**config.mk**
```make
export PLATFORM = ihp-sg13g2
export DESIGN_NAME = mux_scan_sequencer
export DESIGN_NICKNAME = d
export VERILOG_FILES = /design/src/rtl/mux_scan_pkg.sv /design/src/rtl/mux_scan_dwell_cnt.sv /design/src/rtl/mux_scan_sequencer.sv
export SDC_FILE = /design/constraint.sdc
export NUM_CORES = 1
export LEC_CHECK = 0
export BUFFER_PORTS_ARGS = -buffer_cell sg13g2_buf_2
export CAP_MARGIN = 5
export CORE_AREA = 22 22 85 88
export DETAILED_ROUTE_END_ITERATION = 16
export DIE_AREA = 0 0 107 110
export GPL_TIMING_DRIVEN = 0
export PLACE_DENSITY = 0.65
export SLEW_MARGIN = 20
export SYNTH_ARGS = -nofsm -noshare
export SYNTH_HDL_FRONTEND = slang
export SYNTH_SLANG_ARGS = --single-unit
```
**constraint.sdc**
```tcl
create_clock -name clk -period 3.7 [get_ports clk]
set_clock_uncertainty 0.2 [all_clocks]
set_input_delay 0.74 -clock clk [delete_from_list [all_inputs] [get_ports clk]]
set_output_delay 0.74 -clock clk [all_outputs]
set_load 0.01 [all_outputs]
```
**src/rtl/mux_scan_pkg.sv**
```systemverilog
// mux_scan_pkg: shared types and constants for the mux scan sequencer.
//   state_e   - sequencer states (IDLE, SETTLE, HOLD)
//   NUM_CH    - number of mux channels scanned (fixed at 4)
//   SEL_W     - width of the mux select
//   SEL_LAST  - select value of the last channel in a scan
package mux_scan_pkg;

   localparam int NUM_CH = 4;
   localparam int SEL_W  = 2;
   localparam logic [SEL_W-1:0] SEL_LAST = 2'd3;

   typedef enum logic [1:0] {
      IDLE   = 2'd0,
      SETTLE = 2'd1,
      HOLD   = 2'd2
   } state_e;

endpackage

```
**src/rtl/mux_scan_dwell_cnt.sv**
```systemverilog
// mux_scan_dwell_cnt: loadable down-counter timing the dwell on each channel.
// Ports:
//   clk, rst_n  - clock, asynchronous active-low reset (clears count)
//   load        - load load_val (wins over dec)
//   dec         - decrement by one; saturates at zero
//   load_val    - value to load
//   cnt         - current count
//   zero        - cnt == 0
module mux_scan_dwell_cnt #(
   parameter int DWELL_W = 4
) (
   input  logic               clk,
   input  logic               rst_n,
   input  logic               load,
   input  logic               dec,
   input  logic [DWELL_W-1:0] load_val,
   output logic [DWELL_W-1:0] cnt,
   output logic               zero
);

   always_ff @(posedge clk or negedge rst_n) begin
      if (!rst_n)
         cnt <= '0;
      else if (load)
         cnt <= load_val;
      else if (dec && cnt != '0)
         cnt <= cnt - 1'b1;
   end

   assign zero = (cnt == '0);

endmodule

```
**src/rtl/mux_scan_sequencer.sv**
```systemverilog
// mux_scan_sequencer: steps the select of a downstream 4:1 mux through all
// channels, holds each for dwell_cfg+1 cycles, samples the mux output at the
// end of each dwell and offers the four captured bits on a valid/ready port.
// Ports:
//   clk, rst_n      - clock, asynchronous active-low reset
//   start           - begins a scan when idle (dwell_cfg latched here)
//   abort           - cancels a scan in progress; ignored when idle
//   dwell_cfg       - dwell setting, cycles per channel = dwell_cfg+1
//   y_in            - mux output
//   sel             - mux select
//   busy            - scan in progress or result pending
//   samples         - bit i = y_in captured while sel == i
//   samples_valid   - result word valid
//   samples_ready   - consumer ready
// Build option: MUX_SCAN_AUTO_RESCAN_EN - after the result handshake, start
// the next scan immediately with the latched dwell instead of going idle.
module mux_scan_sequencer
   import mux_scan_pkg::*;
#(
   parameter int DWELL_W = 4
) (
   input  logic               clk,
   input  logic               rst_n,
   input  logic               start,
   input  logic               abort,
   input  logic [DWELL_W-1:0] dwell_cfg,
   input  logic               y_in,
   output logic [SEL_W-1:0]   sel,
   output logic               busy,
   output logic [NUM_CH-1:0]  samples,
   output logic               samples_valid,
   input  logic               samples_ready
);

   state_e             state;
   logic [DWELL_W-1:0] dwell_q;
   logic [DWELL_W-1:0] cnt;
   logic [DWELL_W-1:0] cnt_val;
   logic               cnt_zero;
   logic               cnt_load;
   logic               cnt_dec;
   logic               hs;
   logic               rescan;

   assign hs = samples_valid && samples_ready;

`ifdef MUX_SCAN_AUTO_RESCAN_EN
   assign rescan = 1'b1;
`else
   assign rescan = 1'b0;
`endif

   // Counter is loaded from the live input only on scan start; every later
   // reload uses the latched copy so dwell_cfg changes mid-scan are ignored.
   always_comb begin
      cnt_load = 1'b0;
      cnt_dec  = 1'b0;
      cnt_val  = dwell_q;
      if (!abort) begin
         case (state)
            IDLE: begin
               cnt_load = start;
               cnt_val  = dwell_cfg;
            end
            SETTLE: begin
               cnt_load = cnt_zero && (sel != SEL_LAST);
               cnt_dec  = !cnt_zero;
            end
            HOLD:    cnt_load = hs && rescan;
            default: ;
         endcase
      end
   end

   mux_scan_dwell_cnt #(.DWELL_W(DWELL_W)) u_cnt (
      .clk      (clk),
      .rst_n    (rst_n),
      .load     (cnt_load),
      .dec      (cnt_dec),
      .load_val (cnt_val),
      .cnt      (cnt),
      .zero     (cnt_zero)
   );

   always_ff @(posedge clk or negedge rst_n) begin
      if (!rst_n) begin
         state         <= IDLE;
         dwell_q       <= '0;
         sel           <= '0;
         busy          <= 1'b0;
         samples       <= '0;
         samples_valid <= 1'b0;
      end else if (abort) begin
         // Abort also blocks a simultaneous start in IDLE; samples are kept.
         state         <= IDLE;
         sel           <= '0;
         busy          <= 1'b0;
         samples_valid <= 1'b0;
      end else begin
         case (state)
            IDLE: begin
               sel <= '0;
               if (start) begin
                  dwell_q <= dwell_cfg;
                  busy    <= 1'b1;
                  state   <= SETTLE;
               end
            end
            SETTLE: begin
               if (cnt_zero) begin
                  samples[sel] <= y_in;
                  if (sel == SEL_LAST) begin
                     samples_valid <= 1'b1;
                     state         <= HOLD;
                  end else begin
                     sel <= sel + 2'd1;
                  end
               end
            end
            HOLD: begin
               if (hs) begin
                  samples_valid <= 1'b0;
                  sel           <= '0;
                  if (rescan) begin
                     state <= SETTLE;
                  end else begin
                     busy  <= 1'b0;
                     state <= IDLE;
                  end
               end
            end
            default: state <= IDLE;
         endcase
      end
   end

   logic unused_cnt;
   assign unused_cnt = ^cnt;

endmodule

```
# After elaboration in Yosys (flattened, before gate mapping)
# Index checks and enable logic that the tools add are counted.
[totals]
ff_bits = 18
latchBits = 0
ramBits = 0
romBits = 0
input_bits = 10
out_inout_bits = 8
word_cells = 68
mem_count = 0
[classes]
addsub = 2
mul = 0
n_div = 0
order_cmp = 2
n_eq_ne = 9
n_shift = 0
muxes = 29
bitwise = 1
n_reduce_logical = 18
[op_table]
columns = ["operator", "count"]
rows = [
  ["$mux 2", 8],
  ["$mux 4", 4],
  ["$ne 3x3->1 const B", 5],
  ["$pmux 2 s3", 2],
  ["$reduce_and 4->1", 3],
  ["$mux 1", 10],
  ["$reduce_and 3->1", 3],
  ["$reduce_bool 4->1", 2],
  ["$pmux 1 s2", 3],
  ["$reduce_bool 3->1", 2],
  ["$bwmux 4", 1],
  ["$eq 2x2->1 const B", 2],
  ["$logic_and 1x1->1", 4],
  ["$logic_not 4->1", 1],
  ["$sub 4x1->4 const B", 1],
  ["$lt 2x3->1 const B", 1],
  ["$add 2x1->2 const B", 1],
  ["$demux 1 s2", 1],
  ["$eq 2x1->1 const B", 1],
  ["$ge 2x1->1 const B", 1],
  ["$logic_not 2->1", 1],
  ["$ne 2x2->1 const B", 1],
  ["$reduce_bool 2->1", 1],
  ["$logic_not 1->1", 1],
  ["$not 1->1", 1],
]

# Logic depth before layout (Yosys ltp)
# Gate-level depths: netlist (run 1).
[depth]
ltp_word = 7
depth_mapped = 5
mapped_depth_nobuf = 4

# Cells and area by module
# Synthesis (run 1) repeated with hierarchy kept, for this count alone.
[hier_totals]
cells_unflattened = 92
area_unflattened_um2 = 1700.1
[modules_own_cells]
columns = ["module", "instances", "cells_per_inst", "area_per_inst_um2", "seq_area_each_um2"]
rows = [
  ["mux_scan_sequencer", 1, 68, 1297.3, 685.8],
  ["mux_scan_dwell_cnt", 1, 24, 402.8, 196.0],
]

# Worst setup path after synthesis (run 1)
# OpenSTA, ideal clock, no wires.
[synth_timing]
path_type = "input-to-reg"
start = "in abort"
end = "reg u_cnt.cnt[0]"
setup_time_ps = 118
t_arrival_ps = 1336
required_time_ps = 3382
slack_ps = 2046
cell_stages = 4
path_buffers = 0
path_cell_list = "nor2b_1 -> and3_2 -> a22oi_1 -> mux2_1"
[synth_between]
elab_chain_len = 3
word_cells_on_any_way = 6
classes_between = "4 x mux; 2 x reduce/logical"
[synth_rtl]
columns = ["item", "line", "source"]
rows = [
  ["from (decl)", "mux_scan_sequencer.sv:25", "input logic abort,"],
  ["$mux 1", "mux_scan_sequencer.sv:59", "if (!abort) begin"],
  ["$logic_and 1x1->1", "mux_scan_dwell_cnt.sv:26", "else if (dec && cnt != '0)"],
  ["$reduce_bool 2->1 (no line)", "--", ""],
  ["to (signal assigned)", "mux_scan_dwell_cnt.sv:25", "cnt <= load_val;"],
  ["to (signal assigned)", "mux_scan_dwell_cnt.sv:27", "cnt <= cnt - 1'b1;"],
  ["to (decl)", "mux_scan_dwell_cnt.sv:17", "output logic [DWELL_W-1:0] cnt,"],
]
# Parallel ways exist; a longest one is shown, timed or not.
# A chain may end at the register's enable or synchronous reset.

# Worst setup path after layout (run 1)
[layout_timing]
start = "in abort"
end = "reg u_cnt.cnt[2]"
# The elaborated chain is that of the path after synthesis.

==> results of run 1 <==
-- layer usage --
layer   vias to the layer above  global-route usage  share of wire
Metal2                      312             0.08864           0.49
Metal5                        -                   0              0
Metal4                        0                   0         0.0095
Metal1                      369                   -              -
Metal3                        4             0.06783           0.50
-- worst max path at each step --
stage                     startpoint                  endpoint  cells past startpoint
after floorplan                abort  u_cnt.cnt[0]$_DFFE_PN0P_                      4
after global placement         abort  u_cnt.cnt[2]$_DFFE_PN0P_                      5
after detailed placement       abort  u_cnt.cnt[2]$_DFFE_PN0P_                      5
after CTS                      abort  u_cnt.cnt[2]$_DFFE_PN0P_                      5
after global routing           abort  u_cnt.cnt[0]$_DFFE_PN0P_                      5
final                          abort  u_cnt.cnt[2]$_DFFE_PN0P_                      5
-- worst max-delay path, cell delays in order --
cell and delay (ns):
buf_2 0.09, nor2b_1 0.14, and3_2 0.21, a22oi_1 0.20
mux2_1 0.18
-- state kept, by name, summed over array words and instances, names as in the netlist --
signal / flops
samples: 4
u_cnt.cnt: 4
sel: 2
dwell_q: 4
busy: 1
state: 2
samples_valid: 1
-- cell usage after synthesis (all sizes together) --
cell type  instances
a22oi              2
o21ai              5
inv                4
nor3               4
nor4               2
a21oi              3
nand2b             4
buf                1
nor2               3
nand3              5
and2               1
a221oi             1
nand4              2
mux2              16
and3               1
or3                1
nand2              6
xnor2              1
nor2b              4
dfrbpq            18
-- kinds of logic after synthesis --
kind of cell	synth area share
AO/OA/AOI/OAI	0.06626
XOR/XNOR	0.008840
buffers and inverters	0.01879
flip-flops	0.5370
multiplexers	0.1768
AND/OR/NAND/NOR	0.1923
-- power groups by stage --
| stage | clock network (mW) | registers [mW] | logic (mW) |
|---|---|---|---|
| 2_1_floorplan | 0 | 0.365 | 0.0842 |
| 3_3_place_gp | 0 | 0.368 | 0.112 |
| 3_5_place_dp | 0 | 0.369 | 0.113 |
| 4_1_cts | 0.0738 | 0.365 | 0.115 |
| 5_1_grt | 0.0819 | 0.372 | 0.127 |
| 6_report | 0.0712 | 0.365 | 0.113 |
-- per-stage QoR --
| stage | setup WS [ns] | instances | instance area (sq um) | hold WS [ns] |
|---|---|---|---|---|
| floorplan | 2.046 | 84 | 1642 | 0.08354 |
| global placement | 1.840 | 101 | 1796 | 0.09924 |
| detailed placement | 1.837 | 104 | 1818 | 0.1035 |
| CTS | 2.027 | 111 | 1874 | 0.1197 |
| global route | 1.960 | 111 | 1874 | 0.1375 |
| finish | 2.020 | 111 | 1874 | 0.1155 |
-- layout make-up --
cell class              instances  share of cell area
clock buffers                   5             0.02420
repair buffers                 20             0.09390
flip-flops and latches         18              0.4705
plain buffers                   1            0.004840
inverters                       4             0.01162
clock inverters                 2            0.005808
multi-input cells              61              0.3892
==> impl_metrics.env, run 1 <==
export IMPL_ant_nets=0
export IMPL_drv_fanout=0
export IMPL_leakage_nw=141.2
export IMPL_io_buffers=17
export IMPL_routed_via_density=6.171
export IMPL_cp_required_ns=3.58
export IMPL_hp_start="u_cnt.cnt[3]$_DFFE_PN0P_"
export IMPL_p_switching_mw=0.1170
export IMPL_multi_input_area_sq_um=729.4
export IMPL_die_area_sq_mm=0.01177
export IMPL_die_width_um=107
export IMPL_area_growth_pct=14.14
export IMPL_r2r_start="state[1]$_DFFE_PN0P_"
export IMPL_detail_route_wl_per_cell_um=24.75
export IMPL_wl_metal4_um=26
export IMPL_hpwl_um=2054
export IMPL_vias=685
export IMPL_h_tree_depth=2
export IMPL_power_density_mw_per_mm2=292.9
export IMPL_finalHoldViolations=0
export IMPL_p_int_mw=0.4319
export IMPL_syn_nets=94
export IMPL_slew_viol_final=0
export IMPL_grt_ovfl_total=0
export IMPL_worstSetupPathType="in2reg"
export IMPL_drive_gt1_frac=0.2342
export IMPL_utilization=0.4639
export IMPL_ctsHoldBuffers=0
export IMPL_cts_buffer_depth=2
export IMPL_cts_sinks=18
export IMPL_cts_root_buf="buf_2"
export IMPL_drt_total_wl_um=2747
export IMPL_first_iter_violations=49
export IMPL_grt_pass1_vias=759
export IMPL_ios=18
export IMPL_numCtsBuffers=5
export IMPL_cts_setup_buffers=0
export IMPL_clkLatencyLatePin_ns=0.19
export IMPL_arrival_ns=1.56
export IMPL_cp_end_kind="flip-flop"
export IMPL_final_cell_mix="23 x buf_2, 18 x dfrbpq_1, 16 x mux2_1"
export IMPL_cp_max_fo=6
export IMPL_wl_metal2_um=1357
export IMPL_p_clk_frac=0.130
export IMPL_gp_congestion=0.4837
export IMPL_rows=17
export IMPL_drc=0
export IMPL_yosysTopAreaCellShare=0.5370
export IMPL_cts_reportedPaths_clkPinSlew_ns=0.05
export IMPL_slew_headroom=0.8839
export IMPL_taps=0
export IMPL_nets=121
export IMPL_diodes=0
export IMPL_grt_max_degree=9
export IMPL_ir_drop_uv=2566
export IMPL_antenna_found_initial=0
export IMPL_power_frac_seq=0.665
export IMPL_total_power_mw=0.5491
export IMPL_fin_crit_sh=0.4540
export IMPL_start_util=0.4064
export IMPL_rsz0062_at_grt="false"
export IMPL_synthCells=84
export IMPL_pwr_share_comb=0.206
export IMPL_ys_ff_latch=18
export IMPL_start_kind="input pin"
export IMPL_maxCapViolCount=0
export IMPL_min_path_type="reg2reg"
export IMPL_rr_worst_depth=5
export IMPL_finalSetupViolations=0
export IMPL_synthTopCellsByArea="dfrbpq_1 54%, mux2_1 18%, nand3_1 2.8%, o21ai_1 2.8%, nand2_1 2.7%"
export IMPL_r2r_end="dwell_q[2]$_DFFE_PN0P_"
export IMPL_yosysSeqAreaShare=0.5370
export IMPL_layout_commonest_cell="buf_2"
export IMPL_final_seq_area_sq_um=881.8
export IMPL_synth_largest_area_cell="dfrbpq_1"
export IMPL_r2r_setup_slack_ns=2.28
export IMPL_grt_pass1_wl_um=4680
export IMPL_drt_pass1_iter_count=4
export IMPL_synth_distinct_cells=22
export IMPL_n_fill_cell=256
export IMPL_syn_area_per_cell_sq_um=19.55
export IMPL_synthesis_area_sq_mm=0.001642
export IMPL_cts_resized_gates=0
export IMPL_holdPathStages=2
export IMPL_swShare=0.2131
export IMPL_cts_tree="built"
export IMPL_grt_total_usage=0.03864
export IMPL_finalSetupTns_ns=0
export IMPL_holdPathEnd="u_cnt.cnt[3]$_DFFE_PN0P_"
export IMPL_synth_warnings=1
export IMPL_wl_metal3_um=1362
export IMPL_core_area_sq_mm=0.004041
export IMPL_worst_pin_slew_ns=0.2910
export IMPL_clock_fmax_ghz=0.5953
export IMPL_die_height_um=110
export IMPL_min_period_ns=1.680
export IMPL_status="completed"
Note: power is estimated with default switching activity, not from simulation.
==> inputs of run 2 (changes only) <==
ABC_AREA = 1   (was unset)
PLACE_DENSITY = 0.68   (was 0.65)
clock period = 1.65 ns   (was 3.7 ns; I/O delays follow)
==> run 2 against run 1 <==
First-iteration DRC count is 33% lower. Cell area rose by 6.1%. Total power grew 130%. Non-clock buffer count is 1 higher. Critical endpoint is now sel[1]$_DFFE_PN0P_. Largest power group unchanged. Highest routed layer unchanged.
==> impl_metrics.env, run 2 <==
export IMPL_status="completed"
export IMPL_nets=162
export IMPL_cts_reportedPaths_clkPinSlew_ns=0.06
export IMPL_ios=18
export IMPL_diodes=0
export IMPL_crit_path_frequent_cell="nand2_2"
export IMPL_drt_pass1_iter_count=4
export IMPL_finalSetupViolations=0
export IMPL_syn_area_per_cell_sq_um=14.11
export IMPL_taps=0
export IMPL_synth_warnings=1
export IMPL_ir_drop_uv=3403
export IMPL_area_growth_pct=13.69
export IMPL_synthTopCellsByCount="37 x nand2_1, 18 x dfrbpq_1, 17 x inv_1"
export IMPL_yosysTopAreaCellShare=0.5041
export IMPL_die_height_um=110
export IMPL_core_area_sq_mm=0.004041
export IMPL_cp_end_kind="flip-flop"
export IMPL_crit_family="simple AND/OR/NAND/NOR gates"
export IMPL_critPathMaxStageDelay_ns=0.23
export IMPL_drt_total_wl_um=2959
export IMPL_start_kind="flip-flop"
export IMPL_numCtsBuffers=5
export IMPL_rows=17
export IMPL_drive_gt1_frac=0.2039
export IMPL_synthCells=124
export IMPL_clkLatencyLatePin_ns=0.20
export IMPL_leakage_nw=134.5
export IMPL_dp_cells=145
export IMPL_synth_largest_area_cell="dfrbpq_1"
export IMPL_synth_mux_area_frac=0
export IMPL_slew_headroom=0.9043
export IMPL_crit_chain="nor2_2 -> nand3_1 -> nand2_2 -> nand2_2 -> inv_2 -> nand2_2 -> nand2_1 -> o21ai_1"
export IMPL_grt_ovfl_total=0
export IMPL_slew_viol_final=0
export IMPL_ctsHoldBuffers=0
export IMPL_grt_pass1_vias=812
export IMPL_first_iter_violations=33
export IMPL_die_width_um=107
export IMPL_post_synth_and_or_nand_nor_area_fraction=0.2915
export IMPL_finalSetupTns_ns=0
export IMPL_drv_fanout=0
export IMPL_finalHoldViolations=0
export IMPL_min_path_type="reg2reg"
export IMPL_ant_nets=0
export IMPL_h_tree_depth=2
export IMPL_synthesis_area_sq_mm=0.001749
export IMPL_die_area_sq_mm=0.01177
export IMPL_synth_distinct_cells=18
export IMPL_synth_compound_area_frac=0.1089
export IMPL_yosysSeqAreaShare=0.5041
export IMPL_synth_most_common_cell="nand2_1"
export IMPL_detail_route_wl_per_cell_um=19.47
export IMPL_finalInstanceArea_sq_mm=0.001989
export IMPL_clock_fmax_ghz=0.7583
export IMPL_final_cell_mix="37 x nand2_1, 22 x buf_2, 19 x inv_1"
export IMPL_crit_buf_inv=1
export IMPL_utilization=0.4921
export IMPL_ys_ff_latch=18
export IMPL_gp_congestion=0.4709
export IMPL_cp_required_ns=1.52
export IMPL_cts_sinks=18
export IMPL_synthTopCellsByArea="dfrbpq_1 50%, nand2_1 15%, o21ai_1 7.3%, inv_1 5.3%, a21oi_1 3.6%"
export IMPL_synth_comb_area_leader="simple AND/OR/NAND/NOR gates"
export IMPL_syn_nets=134
export IMPL_worstSetupPathType="reg2reg"
export IMPL_cts_root_buf="buf_2"
export IMPL_grt_total_usage=0.03882
export IMPL_hpwl_um=2393
export IMPL_start_util=0.4329
export IMPL_grt_pass1_wl_um=4838
export IMPL_arrival_ns=1.19
export IMPL_drc=0
export IMPL_maxCapViolCount=0
export IMPL_antenna_found_initial=0
export IMPL_vias=795
export IMPL_slowest_stage="nand3_1"
export IMPL_grt_max_degree=9
export IMPL_layout_commonest_cell="nand2_1"
export IMPL_fin_crit_sh=0.7992
export IMPL_cts_setup_buffers=0
export IMPL_n_fill_cell=255
export IMPL_largestRegisters="dwell_q x4, samples x4, u_cnt.cnt x4"
export IMPL_holdWs_ns=0.09161
export IMPL_cts_resized_gates=0
export IMPL_layout_cells_non_filler=152
export IMPL_placed_cell_area_sq_mm=0.001932
export IMPL_routed_via_density=5.230
export IMPL_synth_main_ff_cell="dfrbpq_1"
export IMPL_synthXorXnorAreaFrac=0.02490
export IMPL_cts_tree="built"
export IMPL_min_period_ns=1.319
export IMPL_worst_pin_slew_ns=0.2399
export IMPL_cts_buffer_depth=2
export IMPL_power_density_mw_per_mm2=627.9
export IMPL_io_buffers=17
export IMPL_cp_max_fo=7
export IMPL_rsz0062_at_grt="false"
[run 2: cell count changes after synthesis, moves of 4 or more]
cell	previous run	this run
o21ai_1	5	14
nor2_1	3	8
nand2_1	6	37
a21oi_1	3	7
nor2b_1	4	0
inv_1	4	17
mux2_1	16	0
[run 2: area by class of cell]
type / instances / area [sq um] / share of cell area
inverter: 18 / 99.79 / 0.05018
clock inverter: 2 / 10.89 / 0.005474
clock buffer: 5 / 45.36 / 0.02281
buffer: 1 / 23.59 / 0.01186
sequential: 18 / 881.8 / 0.4434
timing repair buffer: 21 / 183.3 / 0.09215
multi-input combinational: 87 / 743.9 / 0.3741
[run 2: final timing paths]
path	cells past startpoint	from	slack (ns)	endpoint
worst max-delay path	8	u_cnt.cnt[0]$_DFFE_PN0P_	0.33	sel[1]$_DFFE_PN0P_
worst min-delay path	2	samples[3]$_DFFE_PN0P_	0.09	samples[3]$_DFFE_PN0P_
worst max register to register	8	u_cnt.cnt[0]$_DFFE_PN0P_	0.33	sel[1]$_DFFE_PN0P_
worst min register to register	2	samples[3]$_DFFE_PN0P_	0.09	samples[3]$_DFFE_PN0P_
max in group asynchronous	3	rst_n	0.73	state[0]$_DFFE_PN0P_
min in group asynchronous	2	rst_n	0.22	u_cnt.cnt[3]$_DFFE_PN0P_
[run 2: where the power goes]
group / internal [mW] / total [mW] / switching, mW
sequential: 0.750 / 0.798 / 0.0479
combinational: 0.122 / 0.286 / 0.164
clock: 0.0639 / 0.164 / 0.100
total: 0.937 / 1.25 / 0.312
[run 2: cells by family after synthesis]
logic type,count (synthesis)
simple gates,63
buf+inv,19
compound gates,21
flops,18
xor+xnor,3
[run 2: worst reg2reg max path: cells and delay by family, from the launching register on]
| kind | cells | stage delay (ns) |
|---|---|---|
| flip-flops | 1 | 0.22 |
| buffers and inverters | 1 | 0.04 |
| AO/OA/AOI/OAI | 1 | 0.04 |
| AND/OR/NAND/NOR | 6 | 0.69 |
[run 2: per-layer routing]
layer | routed length (um) | track usage | vias to the layer above
Metal3 | 1217 | 0.05605 | 12
Metal4 | 39 | 0 | 0
Metal2 | 1702 | 0.1046 | 325
Metal1 | - | - | 458
Metal5 | 0 | 0 | -
[run 2: stage by stage]
stage / worst slack (ns) / total power, mW
after CTS: 0.3232 / 1.257
after global placement: 0.2036 / 1.081
after detailed placement: 0.1755 / 1.097
final: 0.3313 / 1.249
after floorplan: 0.4266 / 1.005
after global routing: 0.2074 / 1.318
==> inputs of run 3 (changes only) <==
PLACE_DENSITY = 0.71   (was 0.68)
clock period = 1.2 ns   (was 1.65 ns; I/O delays follow)
==> run 3 against run 2 <==
Worst setup slack got worse by 0.33 ns. Via count rose by 8.9%. First-iteration DRC count rose by 61%. Sequential share of layout area fell by 2.6 points. Flip-flop and latch count did not move. Register-to-register slack got worse by 0.33 ns. Core utilization rose by 3.6 points. Non-clock buffer count rose by 12. Largest power group unchanged. Highest routed layer unchanged.
==> impl_metrics.env, run 3 (synthesized netlist as in run 2, its figures left out) <==
export IMPL_status="completed"
export IMPL_cts_tree="built"
export IMPL_cp_required_ns=1.08
export IMPL_cts_reportedPaths_clkPinSlew_ns=0.06
export IMPL_grt_util_metal4=0
export IMPL_numCtsBuffers=5
export IMPL_metal2_usage=0.09681
export IMPL_arrival_ns=1.08
export IMPL_clkLatencyLatePin_ns=0.19
export IMPL_antenna_found_initial=0
export IMPL_min_period_ns=1.198
export IMPL_io_buffers=17
export IMPL_largestRegisters="dwell_q x4, samples x4, u_cnt.cnt x4"
export IMPL_finalSetupViolations=0
export IMPL_cts_buffer_depth=2
export IMPL_total_power_mw=1.796
export IMPL_hpwl_um=2332
export IMPL_cp_max_fo=5
export IMPL_multi_input_area_sq_um=791.1
export IMPL_maxCapViolCount=0
export IMPL_power_density_mw_per_mm2=841.5
export IMPL_cts_sinks=18
export IMPL_drive_gt1_frac=0.2927
export IMPL_start_kind="flip-flop"
export IMPL_fin_crit_sh=0.9984
export IMPL_first_iter_violations=53
export IMPL_ir_drop_uv=5158
export IMPL_die_height_um=110
export IMPL_final_seq_area_sq_um=890.9
export IMPL_slew_headroom=0.9015
export IMPL_cp_end_kind="flip-flop"
export IMPL_start_util=0.4329
export IMPL_utilization=0.5281
export IMPL_finalInstanceArea_sq_mm=0.002134
export IMPL_final_cell_mix="31 x nand2_1, 23 x buf_2, 18 x inv_1"
export IMPL_h_tree_depth=2
export IMPL_crit_path_frequent_cell="nand2_1"
export IMPL_die_area_sq_mm=0.01177
export IMPL_holdWs_ns=0.02749
export IMPL_cts_root_buf="buf_2"
export IMPL_ant_nets=0
export IMPL_layout_commonest_cell="nand2_1"
export IMPL_detail_route_wl_per_cell_um=20.11
export IMPL_grt_max_degree=9
export IMPL_ios=18
export IMPL_vias=866
export IMPL_rows=17
export IMPL_taps=0
export IMPL_grt_pass1_vias=825
export IMPL_finalHoldViolations=0
export IMPL_ctsHoldBuffers=0
export IMPL_slowest_stage="dfrbpq_2"
export IMPL_drc=0
export IMPL_drt_total_wl_um=3298
export IMPL_area_growth_pct=21.99
export IMPL_min_path_type="in2reg"
export IMPL_crit_chain="nor2_2 -> nand3_1 -> buf_4 -> nor2_2 -> nand2_2 -> nand2_2 -> nand2_1 -> nand2_1 -> nand2_1"
export IMPL_die_width_um=107
export IMPL_clock_fmax_ghz=0.8347
export IMPL_rsz0062_at_grt="true"
export IMPL_worst_pin_slew_ns=0.2469
export IMPL_routed_via_density=5.280
export IMPL_nets=174
export IMPL_core_area_sq_mm=0.004041
export IMPL_grt_ovfl_total=0
export IMPL_r2r_setup_slack_ns=0.002
export IMPL_placed_cell_area_sq_mm=0.001932
export IMPL_grt_total_usage=0.03837
export IMPL_metal3_usage=0.06051
export IMPL_drv_fanout=0
export IMPL_worstSetupPathType="reg2reg"
export IMPL_leakage_nw=128.7
export IMPL_grt_pass1_wl_um=4809
export IMPL_drt_pass1_iter_count=4
export IMPL_diodes=0
export IMPL_slew_viol_final=0
export IMPL_n_fill_cell=242
export IMPL_critPathMaxStageDelay_ns=0.21
export IMPL_gp_congestion=0.4821
export IMPL_busiest_layer="Metal2"
-- run 3: worst paths after layout --
path | to | start | cells past startpoint
worst max-delay path | u_cnt.cnt[3]$_DFFE_PN0P_ | u_cnt.cnt[1]$_DFFE_PN0P_ | 9
worst min-delay path | dwell_q[3]$_DFFE_PN0P_ | dwell_cfg[3] | 3
worst max register to register | u_cnt.cnt[3]$_DFFE_PN0P_ | u_cnt.cnt[1]$_DFFE_PN0P_ | 9
worst min register to register | samples[0]$_DFFE_PN0P_ | samples[0]$_DFFE_PN0P_ | 2
max in group asynchronous | dwell_q[2]$_DFFE_PN0P_ | rst_n | 3
min in group asynchronous | u_cnt.cnt[3]$_DFFE_PN0P_ | rst_n | 2
-- run 3: area by class of cell --
type                    instances  share of cell area
clock buffers                   5             0.02126
clock inverters                 2            0.005102
inverters                      18             0.04762
multi-input cells              87              0.3707
flip-flops and latches         18              0.4175
repair buffers                 34              0.1378
-- run 3: per-stage QoR --
stage | instances | setup slack, ns | TNS [ns]
after floorplan | 124 | 0.06660 | 0
after global placement | 141 | -0.1578 | -1.039
after detailed placement | 145 | -0.2064 | -1.670
after CTS | 155 | 0.002597 | 0
after global routing | 164 | -0.08839 | -0.3868
final | 164 | 0.001905 | 0
-- run 3: critical path, delay by kind of cell (launching register included) --
kind,cells,cell delay [ns]
flip-flops,1,0.21
buffers and inverters,1,0.11
AND/OR/NAND/NOR,8,0.56
-- run 3: what timing repair did --
| action | in CTS | in global routing |
|---|---|---|
| setup buffers | 3 | 10 |
| endpoints found under the hold margin | 0 | 0 |
| cloned | 0 | 0 |
| resized for setup | 9 | 8 |
| endpoints found under the setup margin | 10 | 9 |
| pin swaps | 4 | 9 |
-- run 3: layer usage --
metal | wire (um) | part of all wire
Metal2 | 1844 | 0.56
Metal3 | 1399 | 0.42
Metal4 | 54 | 0.016
Metal5 | 0 | 0
-- run 3: where the power goes --
part | internal [mW] | switching [mW] | total (mW)
Combinational | 0.206 | 0.270 | 0.475
Sequential | 1.04 | 0.0607 | 1.10
Clock | 0.0877 | 0.130 | 0.218
